**src/rtl/fir_mac.sv**
```systemverilog
// Time-multiplexed FIR core: one Q7.8 sample in, TAPS sequential MAC steps
// through a single saturating multiplier, one saturated Q7.8 result out.

module Multiplication #(
  parameter int N    = 16,
  parameter int FRAC = 8
) (
  input  logic [N-1:0] a,
  input  logic [N-1:0] b,
  output logic [N-1:0] p
);
  logic signed [2*N-1:0] full;

  // Product is truncated (floor) to Q7.8; out-of-range values clamp to the rails.
  always_comb begin
    full = $signed(a) * $signed(b);
    if (full[2*N-1:N+FRAC-1] == {(N-FRAC+1){full[2*N-1]}})
      p = full[N+FRAC-1:FRAC];
    else
      p = full[2*N-1] ? {1'b1, {(N-1){1'b0}}} : {1'b0, {(N-1){1'b1}}};
  end
endmodule

module fir_mac #(
  parameter int N    = 16,
  parameter int TAPS = 8,
  parameter int AW   = 3
) (
  input  logic          clk,
  input  logic          rst_n,
  input  logic          in_valid,
  output logic          in_ready,
  input  logic [N-1:0]  in_data,
  input  logic          coef_we,
  input  logic [AW-1:0] coef_addr,
  input  logic [N-1:0]  coef_data,
  output logic          out_valid,
  output logic [N-1:0]  out_data
);
  typedef enum logic [1:0] {IDLE, MAC, DONE} state_t;

  state_t        state;
  logic [N-1:0]  x [TAPS];
  logic [N-1:0]  c [TAPS];
  logic [N-1:0]  acc;
  logic [AW-1:0] idx;

  logic [N-1:0]  mul_a;
  logic [N-1:0]  mul_b;
  logic [N-1:0]  prod;
  logic [N:0]    sum;
  logic [N-1:0]  acc_next;

  assign in_ready = (state == IDLE);
  assign mul_a    = c[idx];
  assign mul_b    = x[idx];

  Multiplication #(.N(N), .FRAC(8)) u_mul (
    .a (mul_a),
    .b (mul_b),
    .p (prod)
  );

  // Sign-extended (N+1)-bit add; overflow shows as disagreeing top two bits.
  always_comb begin
    sum = {acc[N-1], acc} + {prod[N-1], prod};
    if (sum[N] != sum[N-1])
      acc_next = sum[N] ? {1'b1, {(N-1){1'b0}}} : {1'b0, {(N-1){1'b1}}};
    else
      acc_next = sum[N-1:0];
  end

  always_ff @(posedge clk or negedge rst_n) begin
    if (!rst_n) begin
      state     <= IDLE;
      acc       <= '0;
      idx       <= '0;
      out_valid <= 1'b0;
      out_data  <= '0;
      for (int unsigned k = 0; k < TAPS; k++) begin
        x[k] <= '0;
        c[k] <= '0;
      end
    end else begin
      case (state)
        IDLE: begin
          if (coef_we && (int'(coef_addr) < TAPS))
            c[coef_addr] <= coef_data;
          if (in_valid) begin
            for (int unsigned k = 1; k < TAPS; k++)
              x[k] <= x[k-1];
            x[0]  <= in_data;
            acc   <= '0;
            idx   <= '0;
            state <= MAC;
          end
        end
        MAC: begin
          acc <= acc_next;
          idx <= idx + 1'b1;
          if (idx == AW'(TAPS - 1)) begin
            out_data  <= acc_next;
            out_valid <= 1'b1;
            state     <= DONE;
          end
        end
        DONE: begin
          out_valid <= 1'b0;
          state     <= IDLE;
        end
        default: state <= IDLE;
      endcase
    end
  end
endmodule

```
**config.mk**
```make
export PLATFORM = asap7
export DESIGN_NAME = fir_mac
export DESIGN_NICKNAME = d
export VERILOG_FILES = /design/src/rtl/fir_mac.sv
export SDC_FILE = /design/constraint.sdc
export NUM_CORES = 1
export LEC_CHECK = 0
export BUFFER_PORTS_ARGS = -buffer_cell BUFx4_ASAP7_75t_R
export CAP_MARGIN = 40
export CORE_MARGIN = 1
export CORE_UTILIZATION = 33
export CORNER = TC
export DETAILED_ROUTE_END_ITERATION = 6
export SETUP_SLACK_MARGIN = 30.0
export SYNTH_ARGS = -nofsm -noshare
export SYNTH_HDL_FRONTEND = slang
export SYNTH_SLANG_ARGS = --single-unit
export TNS_END_PERCENT = 20
```
**constraint.sdc**
```tcl
# times in ps, capacitances in fF
create_clock -name clk -period 3360 [get_ports clk]
set_clock_uncertainty 15 [all_clocks]
set_input_delay 336 -clock clk [delete_from_list [all_inputs] [get_ports clk]]
set_output_delay 336 -clock clk [all_outputs]
set_load 1 [all_outputs]
```
==> impl_metrics.tcl, run 1 <==
set metrics [dict create \
    drtAntennaViolNets 0 \
    cts.clk_slew.worst_paths_ps 17 \
    post_cts_resized 0 \
    async_flop_share_pct 100 \
    clock-root-buffer "BUFx8" \
    syn_area_per_cell_sq_um 0.126 \
    fin_setup_tns_ps 0 \
    synth-seq-cells 294 \
    layout-drive-gt1-share_pct 30.6 \
    fillCellCount 5767 \
    crit_type "reg2reg" \
    use_m4_pct 1.02 \
    grt_use_total_pct 7.56 \
    finalSetupViolCount 0 \
    yosys_warnings 1 \
    maxCapViolCount 0 \
    wire_per_inst_um 2.26 \
    cts_tree "built" \
    crit_arrival_ps 1987 \
    worstSkewPairLatency_ps 94 \
    start_util_pct 33.2 \
    crit_slowest_cell "FAx1" \
    ios 57 \
    worstMarginPinSlew_ps 251 \
    cts_hold_repair.buffers 0 \
    busiest_layer "M2" \
    slew_headroom_pct 21.4 \
    max_freq_mhz 517 \
    dr.pass1.iters 4 \
    die_area_sq_um 1330 \
    area_growth_pct 6.70 \
    cts_sinks 294 \
    syn_area_sq_um 392 \
    grt_pass1_vias 23870 \
    grt_pass1_wl_mm 13.0 \
    die_w_um 36.5 \
    regArea_sq_um 111 \
    slowest_delay_ps 177 \
    period_needed_ps 1935 \
    dp_hpwl_mm 5.94 \
    hold_violations 0 \
    fin_nets 3601 \
    grt_overflow_total 0 \
    design.core.area_sq_um 1180 \
    rsz0062_at_grt "no" \
    drt-total-wl_mm 8.29 \
    hp-class "reg2reg" \
    vias 26229 \
    synth_ff_type "DFFASRHQNx1" \
    multiInputGateArea_sq_um 245 \
    ys_seq_area_share_pct 28.4 \
    grtUsagem3_pct 16.1 \
    start_kind "flip-flop" \
    ys_types 46 \
    m2_usage_pct 18.6 \
    htree_levels 1 \
    rows 127 \
    via_per_inst 7.16 \
    slew_violations 0 \
    drt_iter0_markers 666 \
    synth_cells 3116 \
    grt_max_degree 129 \
    antenna_cells 0 \
    gp_congestion 0.575 \
    die_h_um 36.5 \
    crit_required_ps 3412 \
    period_share_pct 57.6 \
    numCtsBuffers 19 \
    endpoint_kind "flip-flop" \
    status "completed" \
    ctsLongestPathBuffers 3 \
    drc 0 \
    path_max_fanout 53 \
    cts_setup_buffers 0 \
    numPortBuffers 56 \
]
path summary, 6_finish.rpt:
path | startpoint | to | slack, ps | cells after the start
worst min-delay path | x[2]$_DFFE_PN0P_ | x[2]$_DFFE_PN0P_ | 41 | 1
worst min register to register | x[2]$_DFFE_PN0P_ | x[2]$_DFFE_PN0P_ | 41 | 1
worst max register to register | idx[0]$_DFFE_PN0P_ | acc[12]$_DFFE_PN0P_ | 1425 | 39
max in group asynchronous | rst_n | acc[10]$_DFFE_PN0P_ | 2769 | 5
worst max-delay path | idx[0]$_DFFE_PN0P_ | acc[12]$_DFFE_PN0P_ | 1425 | 39
min in group asynchronous | rst_n | x[46]$_DFFE_PN0P_ | 235 | 1
final cells by class:
type | count | share of cell area [%]
Clock buffer | 26 | 1.62
Clock inverter | 6 | 0.255
Inverter | 486 | 5.09
Multi-Input combinational cell | 2149 | 58.6
Sequential cell | 294 | 26.7
Tap cell | 318 | 2.22
Tie cell | 294 | 3.08
Timing Repair Buffer | 88 | 2.49
Yosys cell counts, types with 4 or more instances:
cell type	count	area (sq um)
AND2x2	279	24.4
AND3x1	57	4.99
AND4x1	10	1.02
AO211x2	9	2.10
AO21x1	202	17.7
AO221x1	6	0.875
AO22x1	5	0.656
AO32x1	6	0.700
AO33x2	4	0.583
AOI211x1	8	1.40
AOI21x1	48	5.60
AOI22x1	6	0.875
BUFx2	166	12.1
BUFx3	16	1.40
DFFASRHQNx1	294	111
FAx1	230	46.9
INVx1	485	21.2
MAJx2	60	7.87
NAND2x1	351	30.7
NOR2x1	184	16.1
NOR3x1	6	0.962
OA211x2	107	12.5
OA21x2	204	20.8
OA22x2	5	0.729
OAI21x1	24	2.80
OAI22x1	22	3.21
OR2x2	59	5.16
OR3x1	60	5.25
OR4x1	13	1.33
XNOR2x2	102	16.4
XOR2x2	64	10.3
sequential cells by signal (all words and copies together) (netlist names):
signal	count
acc	16
c	128
idx	3
out_data	16
out_valid	1
state	2
x	128
per-layer routing:
metal | vias up | wire, um | share of wire, %
M1 | 9485 | - | -
M2 | 15403 | 3270 | 39
M3 | 1254 | 4280 | 52
M4 | 87 | 614 | 7.4
M5 | 0 | 127 | 1.5
M6 | 0 | 0 | 0
M7 | - | 0 | 0
worst max-delay path, delay by kind of cell (launching register included):
kind / cells / cell delay, ps
buf+inv: 8 / 283
flops: 1 / 72
xor+xnor: 2 / 122
compound gates: 11 / 372
simple gates: 9 / 403
fa+ha+maj: 9 / 570
layout by cell type, fill, tap and decap left out, types with 8 or more instances in the layout:
master / netlist / routed
INVx1: 485 / 485
OR2x2: 59 / 59
XNOR2x2: 102 / 102
AND2x2: 279 / 279
AOI211x1: 8 / 8
TIEHIx1: 1 / 294
OAI21x1: 24 / 24
OAI22x1: 22 / 22
AO211x2: 9 / 9
NOR2x1: 184 / 184
AND4x1: 10 / 10
DFFASRHQNx1: 294 / 294
OA211x2: 107 / 107
OR4x1: 13 / 13
BUFx4: 0 / 55
OA21x2: 204 / 204
AO21x1: 202 / 202
FAx1: 230 / 230
XOR2x2: 64 / 64
NAND2x1: 351 / 351
MAJx2: 60 / 60
AOI21x1: 48 / 48
BUFx16f: 0 / 19
OR3x1: 60 / 60
BUFx3: 16 / 25
AND3x1: 57 / 57
per-stage QoR:
| stage | worst slack, ps | utilization, % | cells | cell area, sq um | hold slack (ps) |
|---|---|---|---|---|---|
| 6_report | 1425 | 35.4 | 3661 | 418 | 41.4 |
| 4_1_cts | 1448 | 35.4 | 3658 | 417 | 41.5 |
| 3_5_place_dp | 1459 | 34.7 | 3626 | 409 | 42.0 |
| 5_1_grt | 1360 | 35.4 | 3661 | 418 | 42.6 |
| 2_1_floorplan | 1671 | - | 3409 | 405 | 40.0 |
| 3_3_place_gp | 1462 | 34.6 | 3623 | 408 | 41.9 |
cell families after synthesis:
logic type,Yosys count,share of synthesized area [%]
and+or+nand+nor,1028,23.3
AOI/OAI and AO/OA,664,18.4
DFF,294,28.4
other,1,0.0112
xor gates and xnor gates,167,6.84
buffers and inverters,672,9.02
adders and majority gates,290,14.0
Power of run 1 is left out: the tool's default activity adds up to more than one toggle a clock period on the data nets, which glitch-free logic cannot reach.
==> run 2: changes to the inputs <==
Clock period 3360 ps to 2020 ps, I/O delays scaled along.
==> impl_metrics.tcl, run 2 (synthesis gave the netlist of run 1 again) <==
set metrics [dict create \
    start_kind "flip-flop" \
    fin_nets 3598 \
    slew_headroom_pct 22.0 \
    status "completed" \
    final_cell_mix "INVx1, NAND2x1, DFFASRHQNx1, TIEHIx1, AND2x2" \
    grt_max_degree 110 \
    biggestRegsByFlops "c (128), x (128)" \
    grt_pass1_wl_mm 13.0 \
    worstMarginPinSlew_ps 250 \
    layoutNonFillerInstCount 3657 \
    worstSkewPairLatency_ps 92 \
    slew_violations 0 \
    period_needed_ps 1857 \
    grt_overflow_total 0 \
    path_max_fanout 109 \
    cts_sinks 294 \
    cts_hold_repair.buffers 0 \
    grt_use_total_pct 7.51 \
    rsz0062_at_grt "no" \
    final_common_cell "INVx1" \
    period_share_pct 91.9 \
    cts_tree "built" \
    whs_ps 41.6 \
    hp-class "reg2reg" \
    via_per_inst 7.09 \
    crit_arrival_ps 1904 \
    die_area_sq_um 1330 \
    vias 25914 \
    placedCellCount 3624 \
    hold_violations 0 \
    crit_slowest_cell "FAx1" \
    layout-drive-gt1-share_pct 30.5 \
    drc 0 \
    finalSetupViolCount 0 \
    numPortBuffers 56 \
    endpoint_kind "flip-flop" \
    max_freq_mhz 538 \
    use_m4_pct 1.09 \
    clock-root-buffer "BUFx8" \
    htree_levels 1 \
    die_w_um 36.5 \
    m2_usage_pct 18.3 \
    grtUsagem3_pct 16.3 \
    start_util_pct 33.2 \
    drt-total-wl_mm 8.22 \
    wire_per_inst_um 2.25 \
    slowest_delay_ps 182 \
    ios 57 \
    antenna_cells 0 \
    cts_setup_buffers 0 \
    cts.clk_slew.worst_paths_ps 17 \
    fin_setup_tns_ps 0 \
    dp_hpwl_mm 5.96 \
    post_cts_resized 0 \
    crit_type "reg2reg" \
    crit_required_ps 2067 \
    busiest_layer "M2" \
    numCtsBuffers 19 \
    drtAntennaViolNets 0 \
    area_growth_pct 6.34 \
    dr.pass1.iters 4 \
    drt_iter0_markers 607 \
    ctsLongestPathBuffers 3 \
    die_h_um 36.5 \
    grt_pass1_vias 23904 \
    design.core.area_sq_um 1180 \
    rows 127 \
    maxCapViolCount 0 \
    gp_congestion 0.570 \
]
-- run 2: layer usage --
metal,vias up,wire length (um)
M1,9479,-
M2,15283,3260
M3,1079,4310
M4,73,554
M5,0,97
M6,0,0
M7,-,0
-- run 2: path summary, 6_finish.rpt --
path                                     from                  end  slack (ps)  cells after the start
min reg2reg                acc[0]$_DFFE_PN0P_   acc[0]$_DFFE_PN0P_          42                      1
max in group asynchronous               rst_n    c[27]$_DFFE_PN0P_        1574                      4
max                        idx[1]$_DFFE_PN0P_  acc[12]$_DFFE_PN0P_         163                     39
min                        acc[0]$_DFFE_PN0P_   acc[0]$_DFFE_PN0P_          42                      1
max reg2reg                idx[1]$_DFFE_PN0P_  acc[12]$_DFFE_PN0P_         163                     39
min in group asynchronous               rst_n    x[46]$_DFFE_PN0P_         110                      1
-- run 2: worst max-delay path: cells and delay by family (launching register included) --
kind	cells	cell delay (ps)
adders and majority gates	8	520
DFF	1	66
xor gates and xnor gates	4	199
buffers and inverters	7	175
AOI/OAI and AO/OA	12	449
and+or+nand+nor	8	341
-- run 2: final cells by class --
cell class | instances | area [sq um]
timing repair buffer | 85 | 9.37
tap | 318 | 9.27
inverter | 486 | 21.3
sequential | 294 | 111
fill | 5785 | 763
multi-input combinational | 2149 | 245
clock inverter | 5 | 0.656
tie | 294 | 12.9
clock buffer | 26 | 6.77
-- run 2: through the flow --
step	worst slack, ps	area (sq um)	utilization [%]
2_1_floorplan	331	405	-
3_3_place_gp	196	408	34.6
3_5_place_dp	180	409	34.6
4_1_cts	175	416	35.3
5_1_grt	88.9	417	35.3
6_report	163	417	35.3
Power of run 2 is left out for the same reason.
